===== src/rtl/hazard_forward_unit_pkg.sv =====
// Shared types and helpers for the hazard/forwarding unit: producer records
// and the saturating Tnew decrement applied as records age through the pipe.
package hazard_pkg;

   localparam int AW = 5;
   localparam int DW = 32;
   localparam int TW = 2;

   localparam logic [AW-1:0] REG_ZERO  = '0;
   localparam logic [TW-1:0] TNEW_NONE = '0;

   typedef struct packed {
      logic [AW-1:0] a;
      logic [TW-1:0] t;
      logic [DW-1:0] v;
   } prod_rec_t;

   // A record that already holds its value stays at zero as it moves on.
   function automatic logic [TW-1:0] sat_dec(input logic [TW-1:0] t);
      return (t == TNEW_NONE) ? TNEW_NONE : t - TW'(1);
   endfunction

endpackage


===== src/rtl/hazard_forward_unit_if.sv =====
// Bundle of RR/EX/DM producer-consumer signals between the core and the
// hazard/forwarding unit; master is the core side, slave the unit.
interface hazard_forward_unit_if
   import hazard_pkg::*;
#(
   parameter int CNTW = 32
);
   logic [AW-1:0]   rr_ause0_i;
   logic [AW-1:0]   rr_ause1_i;
   logic [TW-1:0]   rr_tuse0_i;
   logic [TW-1:0]   rr_tuse1_i;
   logic [DW-1:0]   rr_v0_i;
   logic [DW-1:0]   rr_v1_i;
   logic [AW-1:0]   rr_anew_i;
   logic [TW-1:0]   rr_tnew_i;
   logic [DW-1:0]   rr_vnew_i;
   logic [DW-1:0]   ex_vnew_i;
   logic            ex_we_i;
   logic [DW-1:0]   dm_vnew_i;
   logic            dm_we_i;
   logic [DW-1:0]   ex_raw0_i;
   logic [DW-1:0]   ex_raw1_i;
   logic            stall_o;
   logic [DW-1:0]   rr_opnd0_o;
   logic [DW-1:0]   rr_opnd1_o;
   logic [DW-1:0]   ex_opnd0_o;
   logic [DW-1:0]   ex_opnd1_o;
   logic [CNTW-1:0] stall_cnt_o;

   modport master (
      output rr_ause0_i, rr_ause1_i, rr_tuse0_i, rr_tuse1_i, rr_v0_i, rr_v1_i,
             rr_anew_i, rr_tnew_i, rr_vnew_i, ex_vnew_i, ex_we_i,
             dm_vnew_i, dm_we_i, ex_raw0_i, ex_raw1_i,
      input  stall_o, rr_opnd0_o, rr_opnd1_o, ex_opnd0_o, ex_opnd1_o, stall_cnt_o
   );

   modport slave (
      input  rr_ause0_i, rr_ause1_i, rr_tuse0_i, rr_tuse1_i, rr_v0_i, rr_v1_i,
             rr_anew_i, rr_tnew_i, rr_vnew_i, ex_vnew_i, ex_we_i,
             dm_vnew_i, dm_we_i, ex_raw0_i, ex_raw1_i,
      output stall_o, rr_opnd0_o, rr_opnd1_o, ex_opnd0_o, ex_opnd1_o, stall_cnt_o
   );

endinterface


===== src/rtl/hazard_forward_unit_fwd_select.sv =====
// Priority match of one source register against N producer records; index 0
// has the highest priority and only the first matching record is reported.
module fwd_select
   import hazard_pkg::*;
#(
   parameter int N = 3
) (
   input  prod_rec_t     recs_i [N],
   input  logic [AW-1:0] addr_i,
   input  logic [DW-1:0] fallback_i,
   output logic          hit_o,
   output logic          ready_o,
   output logic [DW-1:0] value_o
);

   // Walk from lowest to highest priority so the highest-priority match wins.
   always_comb begin
      hit_o   = 1'b0;
      ready_o = 1'b0;
      value_o = fallback_i;
      for (int k = N - 1; k >= 0; k--) begin
         if (addr_i != REG_ZERO && recs_i[k].a == addr_i) begin
            hit_o   = 1'b1;
            ready_o = (recs_i[k].t == TNEW_NONE);
            value_o = recs_i[k].v;
         end
      end
   end

endmodule


===== src/rtl/hazard_forward_unit.sv =====
// Producer scoreboard for EX/DM/RW, RR-stage stall decision and operand
// forwarding at RR and EX for the 5-stage MIPS core.
module hazard_forward_unit
   import hazard_pkg::*;
#(
   parameter int CNTW = 32
) (
   input logic                  clk,
   input logic                  reset,
   hazard_forward_unit_if.slave bus
);

   prod_rec_t       exEntry_q, dmEntry_q, rwEntry_q;
   prod_rec_t       exEntry_d, dmEntry_d, rwEntry_d;
   prod_rec_t       exEff, dmEff, rwEff;
   prod_rec_t       rrRecs [3];
   prod_rec_t       exRecs [2];
   logic [AW-1:0]   exSrc0_q, exSrc1_q, exSrc0_d, exSrc1_d;
   logic [CNTW-1:0] stallCnt_q, stallCnt_d;
   logic            stall;
   logic [3:0]      selHit, selReady;
   logic [DW-1:0]   selValue [4];

   function automatic logic late(input prod_rec_t r, input logic [AW-1:0] src,
                                 input logic [TW-1:0] tuse);
      return (src != REG_ZERO) && (r.a == src) && (r.t > tuse);
   endfunction

   // A result written back in EX/DM this cycle counts as already available.
   always_comb begin
      exEff   = exEntry_q;
      dmEff   = dmEntry_q;
      rwEff   = rwEntry_q;
      rwEff.t = TNEW_NONE;
      if (bus.ex_we_i) begin
         exEff.t = TNEW_NONE;
         exEff.v = bus.ex_vnew_i;
      end
      if (bus.dm_we_i) begin
         dmEff.t = TNEW_NONE;
         dmEff.v = bus.dm_vnew_i;
      end
      rrRecs[0] = exEff;
      rrRecs[1] = dmEff;
      rrRecs[2] = rwEff;
      exRecs[0] = dmEff;
      exRecs[1] = rwEff;
   end

   always_comb begin
      stall = late(exEff, bus.rr_ause0_i, bus.rr_tuse0_i)
            | late(dmEff, bus.rr_ause0_i, bus.rr_tuse0_i)
            | late(exEff, bus.rr_ause1_i, bus.rr_tuse1_i)
            | late(dmEff, bus.rr_ause1_i, bus.rr_tuse1_i);
   end

   // On a stall a bubble enters EX while older producers keep draining.
   always_comb begin
      exEntry_d   = '0;
      exSrc0_d    = '0;
      exSrc1_d    = '0;
      if (!stall) begin
         exEntry_d.a = bus.rr_anew_i;
         exEntry_d.t = sat_dec(bus.rr_tnew_i);
         exEntry_d.v = bus.rr_vnew_i;
         exSrc0_d    = bus.rr_ause0_i;
         exSrc1_d    = bus.rr_ause1_i;
      end
      dmEntry_d.a = exEff.a;
      dmEntry_d.t = sat_dec(exEff.t);
      dmEntry_d.v = exEff.v;
      rwEntry_d.a = dmEff.a;
      rwEntry_d.t = sat_dec(dmEff.t);
      rwEntry_d.v = dmEff.v;
      stallCnt_d  = stallCnt_q;
      if (stall && stallCnt_q != '1) begin
         stallCnt_d = stallCnt_q + CNTW'(1);
      end
   end

   // Asynchronous clear drops any pending stall within the same cycle.
   always_ff @(posedge clk or posedge reset) begin
      if (reset) begin
         exEntry_q  <= '0;
         dmEntry_q  <= '0;
         rwEntry_q  <= '0;
         exSrc0_q   <= '0;
         exSrc1_q   <= '0;
         stallCnt_q <= '0;
      end else begin
         exEntry_q  <= exEntry_d;
         dmEntry_q  <= dmEntry_d;
         rwEntry_q  <= rwEntry_d;
         exSrc0_q   <= exSrc0_d;
         exSrc1_q   <= exSrc1_d;
         stallCnt_q <= stallCnt_d;
      end
   end

   fwd_select #(.N(3)) rrSel0 (
      .recs_i(rrRecs), .addr_i(bus.rr_ause0_i), .fallback_i(bus.rr_v0_i),
      .hit_o(selHit[0]), .ready_o(selReady[0]), .value_o(selValue[0])
   );
   fwd_select #(.N(3)) rrSel1 (
      .recs_i(rrRecs), .addr_i(bus.rr_ause1_i), .fallback_i(bus.rr_v1_i),
      .hit_o(selHit[1]), .ready_o(selReady[1]), .value_o(selValue[1])
   );
   fwd_select #(.N(2)) exSel0 (
      .recs_i(exRecs), .addr_i(exSrc0_q), .fallback_i(bus.ex_raw0_i),
      .hit_o(selHit[2]), .ready_o(selReady[2]), .value_o(selValue[2])
   );
   fwd_select #(.N(2)) exSel1 (
      .recs_i(exRecs), .addr_i(exSrc1_q), .fallback_i(bus.ex_raw1_i),
      .hit_o(selHit[3]), .ready_o(selReady[3]), .value_o(selValue[3])
   );

   // A matching producer that is not ready yet hides older values behind it.
   always_comb begin
      bus.stall_o     = stall;
      bus.stall_cnt_o = stallCnt_q;
      bus.rr_opnd0_o  = (selHit[0] && !selReady[0]) ? bus.rr_v0_i   : selValue[0];
      bus.rr_opnd1_o  = (selHit[1] && !selReady[1]) ? bus.rr_v1_i   : selValue[1];
      bus.ex_opnd0_o  = (selHit[2] && !selReady[2]) ? bus.ex_raw0_i : selValue[2];
      bus.ex_opnd1_o  = (selHit[3] && !selReady[3]) ? bus.ex_raw1_i : selValue[3];
   end

endmodule


===== src/flat_wrapper.sv =====
// flat-port wrapper written by rule: the top's interface ports become plain ports
module hazard_forward_unit_flat import hazard_pkg::*;
#(
   parameter int CNTW = 32
)
  (clk, reset, bus_rr_ause0_i, bus_rr_ause1_i, bus_rr_tuse0_i, bus_rr_tuse1_i, bus_rr_v0_i, bus_rr_v1_i, bus_rr_anew_i, bus_rr_tnew_i, bus_rr_vnew_i, bus_ex_vnew_i, bus_ex_we_i, bus_dm_vnew_i, bus_dm_we_i, bus_ex_raw0_i, bus_ex_raw1_i, bus_stall_o, bus_rr_opnd0_o, bus_rr_opnd1_o, bus_ex_opnd0_o, bus_ex_opnd1_o, bus_stall_cnt_o);
  hazard_forward_unit_if #(.CNTW(CNTW)) bus_i ();
  input logic clk;
  input logic reset;
  input wire logic [$bits(bus_i.rr_ause0_i)-1:0] bus_rr_ause0_i;
  input wire logic [$bits(bus_i.rr_ause1_i)-1:0] bus_rr_ause1_i;
  input wire logic [$bits(bus_i.rr_tuse0_i)-1:0] bus_rr_tuse0_i;
  input wire logic [$bits(bus_i.rr_tuse1_i)-1:0] bus_rr_tuse1_i;
  input wire logic [$bits(bus_i.rr_v0_i)-1:0] bus_rr_v0_i;
  input wire logic [$bits(bus_i.rr_v1_i)-1:0] bus_rr_v1_i;
  input wire logic [$bits(bus_i.rr_anew_i)-1:0] bus_rr_anew_i;
  input wire logic [$bits(bus_i.rr_tnew_i)-1:0] bus_rr_tnew_i;
  input wire logic [$bits(bus_i.rr_vnew_i)-1:0] bus_rr_vnew_i;
  input wire logic [$bits(bus_i.ex_vnew_i)-1:0] bus_ex_vnew_i;
  input wire logic [$bits(bus_i.ex_we_i)-1:0] bus_ex_we_i;
  input wire logic [$bits(bus_i.dm_vnew_i)-1:0] bus_dm_vnew_i;
  input wire logic [$bits(bus_i.dm_we_i)-1:0] bus_dm_we_i;
  input wire logic [$bits(bus_i.ex_raw0_i)-1:0] bus_ex_raw0_i;
  input wire logic [$bits(bus_i.ex_raw1_i)-1:0] bus_ex_raw1_i;
  output wire logic [$bits(bus_i.stall_o)-1:0] bus_stall_o;
  output wire logic [$bits(bus_i.rr_opnd0_o)-1:0] bus_rr_opnd0_o;
  output wire logic [$bits(bus_i.rr_opnd1_o)-1:0] bus_rr_opnd1_o;
  output wire logic [$bits(bus_i.ex_opnd0_o)-1:0] bus_ex_opnd0_o;
  output wire logic [$bits(bus_i.ex_opnd1_o)-1:0] bus_ex_opnd1_o;
  output wire logic [$bits(bus_i.stall_cnt_o)-1:0] bus_stall_cnt_o;
  assign bus_i.rr_ause0_i = bus_rr_ause0_i;
  assign bus_i.rr_ause1_i = bus_rr_ause1_i;
  assign bus_i.rr_tuse0_i = bus_rr_tuse0_i;
  assign bus_i.rr_tuse1_i = bus_rr_tuse1_i;
  assign bus_i.rr_v0_i = bus_rr_v0_i;
  assign bus_i.rr_v1_i = bus_rr_v1_i;
  assign bus_i.rr_anew_i = bus_rr_anew_i;
  assign bus_i.rr_tnew_i = bus_rr_tnew_i;
  assign bus_i.rr_vnew_i = bus_rr_vnew_i;
  assign bus_i.ex_vnew_i = bus_ex_vnew_i;
  assign bus_i.ex_we_i = bus_ex_we_i;
  assign bus_i.dm_vnew_i = bus_dm_vnew_i;
  assign bus_i.dm_we_i = bus_dm_we_i;
  assign bus_i.ex_raw0_i = bus_ex_raw0_i;
  assign bus_i.ex_raw1_i = bus_ex_raw1_i;
  assign bus_stall_o = bus_i.stall_o;
  assign bus_rr_opnd0_o = bus_i.rr_opnd0_o;
  assign bus_rr_opnd1_o = bus_i.rr_opnd1_o;
  assign bus_ex_opnd0_o = bus_i.ex_opnd0_o;
  assign bus_ex_opnd1_o = bus_i.ex_opnd1_o;
  assign bus_stall_cnt_o = bus_i.stall_cnt_o;
  hazard_forward_unit #(.CNTW(CNTW)) u_core (.clk(clk), .reset(reset), .bus(bus_i));
endmodule

===== config.mk =====
export PLATFORM = ihp-sg13g2
export DESIGN_NAME = hazard_forward_unit_flat
export DESIGN_NICKNAME = d
export VERILOG_FILES = /design/src/rtl/hazard_forward_unit_pkg.sv /design/src/rtl/hazard_forward_unit_if.sv /design/src/rtl/hazard_forward_unit_fwd_select.sv /design/src/rtl/hazard_forward_unit.sv /design/src/flat_wrapper.sv
export SDC_FILE = /design/constraint.sdc
export NUM_CORES = 1
export LEC_CHECK = 0
export BUFFER_PORTS_ARGS = -buffer_cell sg13g2_buf_4
export CAP_MARGIN = 20
export CORE_MARGIN = 17
export CORE_UTILIZATION = 40
export CTS_BUF_LIST = sg13g2_buf_16
export CTS_CLUSTER_SIZE = 4
export DETAILED_ROUTE_END_ITERATION = 7
export MAX_ROUTING_LAYER = Metal4
export PLACE_DENSITY = 0.66
export SLEW_MARGIN = 20
export SYNTH_ARGS = -nofsm -noshare
export SYNTH_HDL_FRONTEND = slang
export SYNTH_SLANG_ARGS = --single-unit

===== constraint.sdc =====
create_clock -name clk -period 4.61 [get_ports clk]
set_input_delay 0.6915 -clock clk [delete_from_list [all_inputs] [get_ports clk]]
set_output_delay 0.6915 -clock clk [all_outputs]
set_load 0.005 [all_outputs]

==> flow_summary.toml, run 1 <==
[routing]
wirelength_mm = 60.50
route.metal4.wl_mm = 2.510
first_pass_iters = 5
drtIter0Drc = 679
route.top_layer_used = "Metal4"
vias = 10700
drcViolationCount = 0
ant_nets = 0
drt-metal2-wl_mm = 29.06
wl_metal3_mm = 28.93
viasPerCell = 6.355
wl_per_cell_um = 35.95

[floorplan]
rows = 56
die_h_um = 248.3
die_w_um = 248.3
initial_core_util_pct = 40.61
die-area_um2 = 61640
io_pins = 410
core-area_um2 = 45210
well_tap_count = 0

[timing]
drv_fanout = 1
slew_headroom_pct = 79.51
min_period_over_period_pct = 72.31
fmax_mhz = 300.0
setup_viol = 0
min_period_ns = 3.334
worst_slew_pin_slew_ns = 0.5137
tns_ns = 0
finalHoldViolations = 0
clock_skew_ns = 0.006025
grt_setup_unrepaired = "false"
drv_slew = 0

[synthesis]
synth.net_count = 1450
synth.distinct_cells = 32
synth_warnings = 1
ys_ff_latch = 157
synth-seq-area-share_pct = 41.89
synth_area_um2 = 18360
synthCells = 1201
synth.avg_cell_area_um2 = 15.29

[power_and_ir_drop]
seqPwrFrac_pct = 41.7
intPower_mw = 3.776
power_density_nw_per_um2 = 176.2
switching_share_pct = 18.82
leakagePower_nw = 1387
p_sw_mw = 0.8754
ir_worst_vdd_uv = 5759
pwr-share-comb_pct = 13.1
p_clk_share_pct = 45.2

[global_routing]
grt_pass1_wl_mm = 88.26
grt_overflow = 0
gr-usage-all-layers_pct = 17.62
grt_antenna_before_repair = 0
grt_pass1_vias = 11130
grt_max_degree = 17

[clocking]
clock_latency_ns = 0.29
cts.repair.resized = 0
cts_tree = "done"
cts_setup_buffers = 0
hold_buffers = 0
clockRootBuffer = "buf_16"
cts_sinks = 157
h-tree-depth = 5
clkSlewWorstSetupHoldPaths_ns = 0.02
clk_path_buf_depth = 3
cts-buffers-inserted = 49

[place]
dpl.cell_count = 1631
dpl.hpwl_mm = 50.19
gp_congestion = 0.7321
io_buffers = 409
placement.cell_area_um2 = 24160

[min_path]
hold_path.class = "reg2reg"
worstHoldEndpoint = "u_core.dmEff[36]$_DFF_PP0_"
hold_depth = 0
hp-start = "u_core.dmEntry_d[36]$_DFF_PP0_"

[final_layout]
final_layout_size_suffix_gt1_share_pct = 27.93
diodes = 0
fin_cells = 1683
nets = 1931
fin_area_um2 = 26400
syn_to_final_growth_pct = 43.76

[worst_setup_path]
critPathLaunchType = "primary input"
path_class = "in2out"
r2r-start = "u_core.dmEff[36]$_DFF_PP0_"
required_ns = 3.92
cp.arrival_ns = 2.64
cp_max_fo = 8
rrSetupSlack_ns = 2.21
end_kind = "output pin"
ff2ff_path_depth = 11
r2r_end = "u_core.exEntry_q[17]$_DFF_PP0_"

[outcome]
violations = "max-fanout violations"
status = "complete, but fails checks"

[flow_run]
max-cap-violations = 0
## routing by layer
metal | up-vias | track usage (%)
Metal5 | - | -
Metal2 | 5031 | 30.02
Metal3 | 368 | 21.59
Metal1 | 5296 | -
Metal4 | 0 | 0.1691
## worst max-delay path by stage
| stage | from | endpoint | slack [ns] | depth (start not counted) |
|---|---|---|---|---|
| 6_report | bus_rr_ause0_i[1] | bus_rr_opnd0_o[17] | 1.28 | 10 |
| 5_1_grt | bus_rr_ause0_i[1] | bus_rr_opnd0_o[17] | 1.11 | 10 |
| 4_1_cts | bus_rr_ause0_i[1] | bus_rr_opnd0_o[17] | 1.28 | 10 |
| 3_5_place_dp | bus_rr_ause0_i[1] | bus_rr_opnd0_o[17] | 1.29 | 10 |
| 3_3_place_gp | bus_rr_ause0_i[1] | bus_rr_opnd0_o[12] | 1.36 | 10 |
| 2_1_floorplan | reset | u_core.bus.stall_cnt_o[0]$_DFFE_PP0P_ | 1.04 | 1 |
## synthesized netlist by cell type (all sizes together)
cell / instances / area [µm²]
nand4: 15 / 163.3
nand2: 83 / 602.4
nor4: 10 / 152.4
and4: 9 / 130.6
nor2b: 8 / 72.58
nand3b: 1 / 12.70
a221oi: 66 / 958.0
nand3: 84 / 762.0
nand2b: 2 / 18.14
a21oi: 133 / 1217
dfrbpq: 157 / 7691
a22oi: 66 / 716.0
nor2: 71 / 515.3
buf: 121 / 1172
and2: 89 / 809.2
o21ai: 7 / 63.50
or2: 2 / 18.14
mux2: 37 / 671.3
nor3: 8 / 94.35
xor2: 59 / 856.4
inv: 78 / 426.4
and3: 8 / 101.6
xnor2: 17 / 246.8
a21o: 70 / 889.1
## worst max-delay path, cell delays in order
cell	delay (ns)
buf_4	0.07
xor2_1	0.10
nor3_1	0.24
nand3b_1	0.37
a21o_1	0.19
a21oi_2	0.20
buf_1	0.30
buf_1	0.23
a21o_1	0.15
buf_4	0.09
## flip-flops by register name, summed over array words and instances (netlist names)
name / flops
u_core.exRecs: 37
u_core.bus.stall_cnt_o: 32
u_core.dmEff: 5
u_core.exEntry_q: 34
u_core.exSrc0_q: 5
u_core.dmEntry_q: 34
u_core.exSrc1_q: 5
u_core.dmEntry_d: 5
## power groups by stage
stage | Clock (mW) | Combinational (mW) | Sequential, mW
after floorplan | 0 | 0.257 | 1.95
after global placement | 0 | 0.602 | 1.95
after detailed placement | 0 | 0.608 | 1.95
after CTS | 2.11 | 0.612 | 1.94
after global routing | 2.18 | 0.661 | 1.94
final | 2.10 | 0.612 | 1.94
## per-stage QoR
step	hold WS (ns)	util [%]	power [mW]	worst slack, ns
3_5_place_dp	0.2458	53.44	2.557	1.288
3_3_place_gp	0.2463	53.44	2.550	1.358
2_1_floorplan	0.1922	-	2.207	1.038
4_1_cts	0.2558	58.39	4.660	1.279
5_1_grt	0.2644	58.39	4.782	1.110
6_report	0.2445	58.39	4.653	1.276
## cells in the final DEF, fill, tap and decap left out, types with 2 or more instances in the layout
| master | instances |
|---|---|
| nor4_2 | 4 |
| nor2b_1 | 8 |
| inv_1 | 80 |
| nand4_1 | 15 |
| mux2_1 | 37 |
| nor3_1 | 5 |
| and4_1 | 9 |
| or2_1 | 2 |
| xnor2_1 | 17 |
| and3_1 | 8 |
| nor4_1 | 6 |
| buf_16 | 49 |
| xor2_1 | 59 |
| nor2_1 | 71 |
| o21ai_1 | 7 |
| nand3_1 | 84 |
| a21o_1 | 70 |
| buf_4 | 409 |
| dfrbpq_1 | 157 |
| nor3_2 | 3 |
| a21oi_1 | 131 |
| a22oi_1 | 66 |
| and2_1 | 88 |
| a21oi_2 | 2 |
| a221oi_1 | 66 |
| nand2_1 | 83 |
| nand2b_1 | 2 |
| buf_1 | 141 |
## cell families (layout without fill, tap and decap cells)
logic type	after synthesis	after routing	share of synthesized area [%]
buffers and inverters	199	681	8.706
xor gates and xnor gates	76	76	6.008
DFF	157	157	41.89
AOI/OAI and AO/OA	342	342	20.94
and+or+nand+nor	390	390	18.81
muxes	37	37	3.656
## final cells by class
| type | count | area, µm² |
|---|---|---|
| repair buffers | 551 | 6969 |
| clock buffers | 49 | 2223 |
| flip-flops and latches | 157 | 7691 |
| inverters | 78 | 426.4 |
| fillers | 2475 | 18820 |
| multi-input cells | 845 | 9074 |
| clock inverters | 3 | 16.33 |
No activity file was read; power rests on OpenSTA's default activity.
==> inputs of run 2 (changes only) <==
--- a/config.mk
+++ b/config.mk
@@ -13,7 +13,7 @@
 export CTS_CLUSTER_SIZE = 4
 export DETAILED_ROUTE_END_ITERATION = 7
 export MAX_ROUTING_LAYER = Metal4
-export PLACE_DENSITY = 0.66
+export PLACE_DENSITY = 0.69
 export SLEW_MARGIN = 20
 export SYNTH_ARGS = -nofsm -noshare
 export SYNTH_HDL_FRONTEND = slang
==> constraint.sdc (replaced) <==
create_clock -name clk -period 2.9 [get_ports clk]
set_input_delay 0.435 -clock clk [delete_from_list [all_inputs] [get_ports clk]]
set_output_delay 0.435 -clock clk [all_outputs]
set_load 0.005 [all_outputs]
==> run 2 against run 1 <==
Effect of this change: the run still ends with max-fanout violations unresolved; core utilization increased by 0.38 points; die area did not move; non-clock buffer count rose by 15; count of clock-buffer cells in the layout is the same; power rose by 59%; via count up 2.8%; critical endpoint unchanged; sequential cell count is the same; worst setup slack worse by 0.96 ns; register-to-register slack got worse by 1.5 ns; largest power group unchanged; final cell count increased by 0.89%.
==> flow_summary.toml, run 2 (synthesis results as in run 1) <==
[floorplan]
core-area_um2 = 45210
io_pins = 410
die_w_um = 248.3
well_tap_count = 0
initial_core_util_pct = 40.61
die_h_um = 248.3
rows = 56
die-area_um2 = 61640

[worst_setup_path]
crit_top_cell = "buf_1"
cp_num_cells = 10
critPathLaunchType = "flop"
slowest_stage = "dfrbpq_1"
cp_max_fo = 8
path_buf_inv = 4
path_class = "reg2out"
ff2ff_path_depth = 11
cp_cell_sequence = "xor2_1 -> nor3_1 -> and2_1 -> buf_1 -> buf_1 -> buf_1 -> a21oi_1 -> a22oi_1 -> a21o_1 -> buf_4"
crit_family = "buffers and inverters"
cp.arrival_ns = 2.15
slowest_delay_ns = 0.30
end_kind = "output pin"
required_ns = 2.47

[place]
dpl.cell_count = 1646
placement.cell_area_um2 = 24330
dpl.hpwl_mm = 50.76
gp_congestion = 0.7560
io_buffers = 409

[timing]
grt_setup_unrepaired = "false"
drv_slew = 0
min_period_ns = 2.588
min_period_over_period_pct = 89.23
fmax_mhz = 386.4
worst_slew_pin_slew_ns = 0.5422
drv_fanout = 1
slew_headroom_pct = 78.37
tns_ns = 0
setup_viol = 0
clock_skew_ns = 0.004769
finalHoldViolations = 0

[power_and_ir_drop]
power_density_nw_per_um2 = 279.0
ir_worst_vdd_uv = 4037
leakagePower_nw = 1390

[final_layout]
final_common_cell = "buf_4"
fin_cells = 1698
diodes = 0
largest_register_ffs = 37
final_layout_size_suffix_gt1_share_pct = 28.56
syn_to_final_growth_pct = 44.69
final_cell_mix = "buf_4, dfrbpq_1, buf_1"
fillerInstances = 2429
nets = 1946
fin_area_um2 = 26570

[min_path]
hold_depth = 0
hold_path.class = "reg2reg"

[clocking]
hold_buffers = 0
cts_setup_buffers = 0
cts_sinks = 157
clk_path_buf_depth = 3
cts.repair.resized = 0
clock_latency_ns = 0.29
clockRootBuffer = "buf_16"
cts-buffers-inserted = 49
cts_tree = "done"
clkSlewWorstSetupHoldPaths_ns = 0.02
h-tree-depth = 5

[global_routing]
grt_overflow = 0
grt_max_degree = 17
grt_antenna_before_repair = 0
gr-usage-all-layers_pct = 17.81
grt_pass1_wl_mm = 89.08
grt_pass1_vias = 11260

[routing]
vias = 11000
wirelength_mm = 61.44
viasPerCell = 6.476
first_pass_iters = 5
drtIter0Drc = 898
wl_per_cell_um = 36.18
ant_nets = 0
drcViolationCount = 0

[outcome]
status = "complete, but fails checks"
violations = "max-fanout violations"

[flow_run]
max-cap-violations = 0
[run 2: where the power goes]
group / total (mW) / internal, mW / switching (mW)
Combinational: 0.989 / 0.539 / 0.450
Clock: 3.34 / 2.45 / 0.889
Sequential: 3.09 / 3.02 / 0.0605
[run 2: final cells by class]
cell class / count / area [µm²] / area share (%)
clock inverters: 3 / 16.33 / 0.06146
repair buffers: 566 / 7138 / 26.86
flip-flops and latches: 157 / 7691 / 28.95
inverters: 78 / 428.2 / 1.612
multi-input cells: 845 / 9074 / 34.15
clock buffers: 49 / 2223 / 8.365
[run 2: metal layers]
layer | routed length (µm) | track usage, % | vias to the layer above
Metal1 | - | - | 5339
Metal2 | 29150 | 30.36 | 5161
Metal3 | 29180 | 21.56 | 496
Metal4 | 3104 | 0.5001 | 0
Metal5 | 0 | - | -
[run 2: worst paths after layout]
check / start / end / slack [ns]
max: u_core.dmEff[35]$_DFF_PP0_ / bus_rr_opnd0_o[17] / 0.31
min: u_core.dmEntry_d[35]$_DFF_PP0_ / u_core.dmEff[35]$_DFF_PP0_ / 0.26
max reg2reg: u_core.dmEff[35]$_DFF_PP0_ / u_core.bus.stall_cnt_o[23]$_DFFE_PP0P_ / 0.68
min reg2reg: u_core.dmEntry_d[35]$_DFF_PP0_ / u_core.dmEff[35]$_DFF_PP0_ / 0.26
max in group asynchronous: reset / u_core.dmEntry_q[17]$_DFF_PP0_ / 1.67
min in group asynchronous: reset / u_core.dmEntry_d[35]$_DFF_PP0_ / 0.46
[run 2: worst register-to-register path: stages, from the launching register on]
cell,delay [ns]
dfrbpq_1,0.30
xor2_1,0.11
nor3_1,0.23
and2_1,0.20
buf_1,0.22
a22oi_1,0.18
buf_1,0.18
buf_1,0.16
buf_1,0.16
buf_1,0.13
a21oi_1,0.11
xor2_1,0.12
[run 2: through the flow]
step | power [mW] | hold slack [ns] | utilization (%) | setup slack [ns]
final | 7.412 | 0.2562 | 58.76 | 0.3122
after global routing | 7.607 | 0.2558 | 58.76 | 0.1090
after CTS | 7.415 | 0.2574 | 58.76 | 0.3127
after detailed placement | 4.079 | 0.2551 | 53.81 | 0.3983
after global placement | 4.064 | 0.2495 | 53.81 | 0.4558
after floorplan | 3.492 | 0.1922 | - | 0.8945
==> inputs of run 3 (changes only) <==
--- a/config.mk
+++ b/config.mk
@@ -8,12 +8,12 @@
 export BUFFER_PORTS_ARGS = -buffer_cell sg13g2_buf_4
 export CAP_MARGIN = 20
 export CORE_MARGIN = 17
-export CORE_UTILIZATION = 40
+export CORE_UTILIZATION = 47
 export CTS_BUF_LIST = sg13g2_buf_16
 export CTS_CLUSTER_SIZE = 4
 export DETAILED_ROUTE_END_ITERATION = 7
 export MAX_ROUTING_LAYER = Metal4
-export PLACE_DENSITY = 0.69
+export PLACE_DENSITY = 0.79
 export SLEW_MARGIN = 20
 export SYNTH_ARGS = -nofsm -noshare
 export SYNTH_HDL_FRONTEND = slang
==> run 3 against run 2 <==
Effect of this change: the run still ends with max-fanout violations unresolved; sequential power about the same; combinational power down 1%; final cell count about the same; first-iteration DRC count is 22% higher; wire length shrank 3.4%; clock power is essentially flat; register-to-register slack better by 0.08 ns; sequential cell count unchanged.
==> flow_summary.toml, run 3 (synthesis results as in run 1) <==
[worst_setup_path]
cp_max_fo = 8
cp.arrival_ns = 2.18
required_ns = 2.47
path_class = "reg2out"
end_kind = "output pin"
r2r_end = "u_core.bus.stall_cnt_o[30]$_DFFE_PP0P_"
ff2ff_path_depth = 9
r2r-start = "u_core.dmEff[36]$_DFF_PP0_"
critPathLaunchType = "flop"
rrSetupSlack_ns = 0.76

[flow_run]
max-cap-violations = 0

[timing]
fin_ws_ns = 0.2812
slew_headroom_pct = 73.08
drv_fanout = 1
worst_slew_pin_slew_ns = 0.6750
clock_skew_ns = 0.005849
min_period_over_period_pct = 90.30
hold_slack_ns = 0.2374
fmax_mhz = 381.9
finalHoldViolations = 0
setup_viol = 0
grt_setup_unrepaired = "false"
min_period_ns = 2.619
tns_ns = 0
drv_slew = 0

[clocking]
h-tree-depth = 5
cts_sinks = 157
clock_latency_ns = 0.29
cts_setup_buffers = 0
cts-buffers-inserted = 49
clkSlewWorstSetupHoldPaths_ns = 0.02
cts.repair.resized = 0
hold_buffers = 0
clockRootBuffer = "buf_16"
clk_path_buf_depth = 3
cts_tree = "done"

[routing]
viasPerCell = 6.537
first_pass_iters = 5
wirelength_mm = 59.37
wl_per_cell_um = 34.94
drcViolationCount = 0
ant_nets = 0
drtIter0Drc = 1098
vias = 11110

[min_path]
hold_path.class = "reg2reg"
hp-start = "u_core.dmEntry_d[34]$_DFF_PP0_"
worstHoldEndpoint = "u_core.dmEff[34]$_DFF_PP0_"
hold_depth = 0

[global_routing]
grt_overflow = 0
grt_pass1_wl_mm = 87.00
grt_antenna_before_repair = 0
grt_max_degree = 17
gr-usage-all-layers_pct = 19.74
grt_pass1_vias = 10950

[final_layout]
fillerInstances = 1729
final_cell_mix = "buf_4, dfrbpq_1, buf_1"
nets = 1947
multiInputGateArea_um2 = 9074
largest_register_ffs = 37
diodes = 0
final_layout_size_suffix_gt1_share_pct = 28.19
final_common_cell = "buf_4"
syn_to_final_growth_pct = 44.56
ff_latch_area_um2 = 7691
fin_cells = 1699

[floorplan]
io_pins = 410
die_h_um = 231.7
die-area_um2 = 53670
initial_core_util_pct = 48.28
rows = 51
well_tap_count = 0
core-area_um2 = 38030
die_w_um = 231.7

[power_and_ir_drop]
finalPower_mw = 7.392
leakagePower_nw = 968.5
ir_worst_vdd_uv = 6714
power_density_nw_per_um2 = 278.5

[place]
dpl.hpwl_mm = 49.05
io_buffers = 409
dpl.cell_count = 1647
gp_congestion = 0.7508
place_ws_ns = 0.3584

[outcome]
status = "complete, but fails checks"
violations = "max-fanout violations"
-- run 3: power breakdown --
group | switching, mW | internal [mW]
combinational | 0.443 | 0.535
sequential | 0.0637 | 3.02
clock | 0.877 | 2.45
-- run 3: metrics by stage --
stage               utilization [%]  area, µm²
detailed placement            63.91      24310
finish                        69.80      26550
global placement              63.91      24310
global route                  69.80      26550
floorplan                         -      18370
CTS                           69.80      26550
-- run 3: layer usage --
metal   GRT usage [%]  vias to the layer above  wire (µm)
Metal1              -                     5337          -
Metal2          34.92                     5163      28570
Metal3          22.85                      607      27290
Metal4         0.5581                        0       3506
Metal5              -                        -          0
-- run 3: worst max-delay path, cell delays in order, from the launching register on --
cell	delay, ns
dfrbpq_1	0.27
xor2_1	0.12
nor3_2	0.16
nand2_1	0.34
a21o_1	0.19
a21oi_2	0.30
buf_1	0.25
a21o_1	0.16
buf_4	0.09
-- run 3: area by class of cell --
class                      instances  area share [%]
multi-input combinational        845           34.18
inverter                          78           1.613
timing repair buffer             567           26.80
sequential                       157           28.97
clock inverter                     3         0.06151
clock buffer                      49           8.373
-- run 3: how the worst max path moves through the flow --
stage | start | end | slack (ns) | cells after the start
5_1_grt | u_core.dmEff[37]$_DFF_PP0_ | bus_rr_opnd1_o[18] | 0.11 | 8
2_1_floorplan | reset | u_core.bus.stall_cnt_o[0]$_DFFE_PP0P_ | 0.89 | 1
3_5_place_dp | bus_rr_ause1_i[3] | bus_rr_opnd1_o[20] | 0.36 | 9
6_report | u_core.dmEff[37]$_DFF_PP0_ | bus_rr_opnd1_o[5] | 0.28 | 8
4_1_cts | u_core.dmEff[37]$_DFF_PP0_ | bus_rr_opnd1_o[20] | 0.26 | 8
3_3_place_gp | bus_rr_ause1_i[3] | bus_rr_opnd1_o[20] | 0.38 | 9
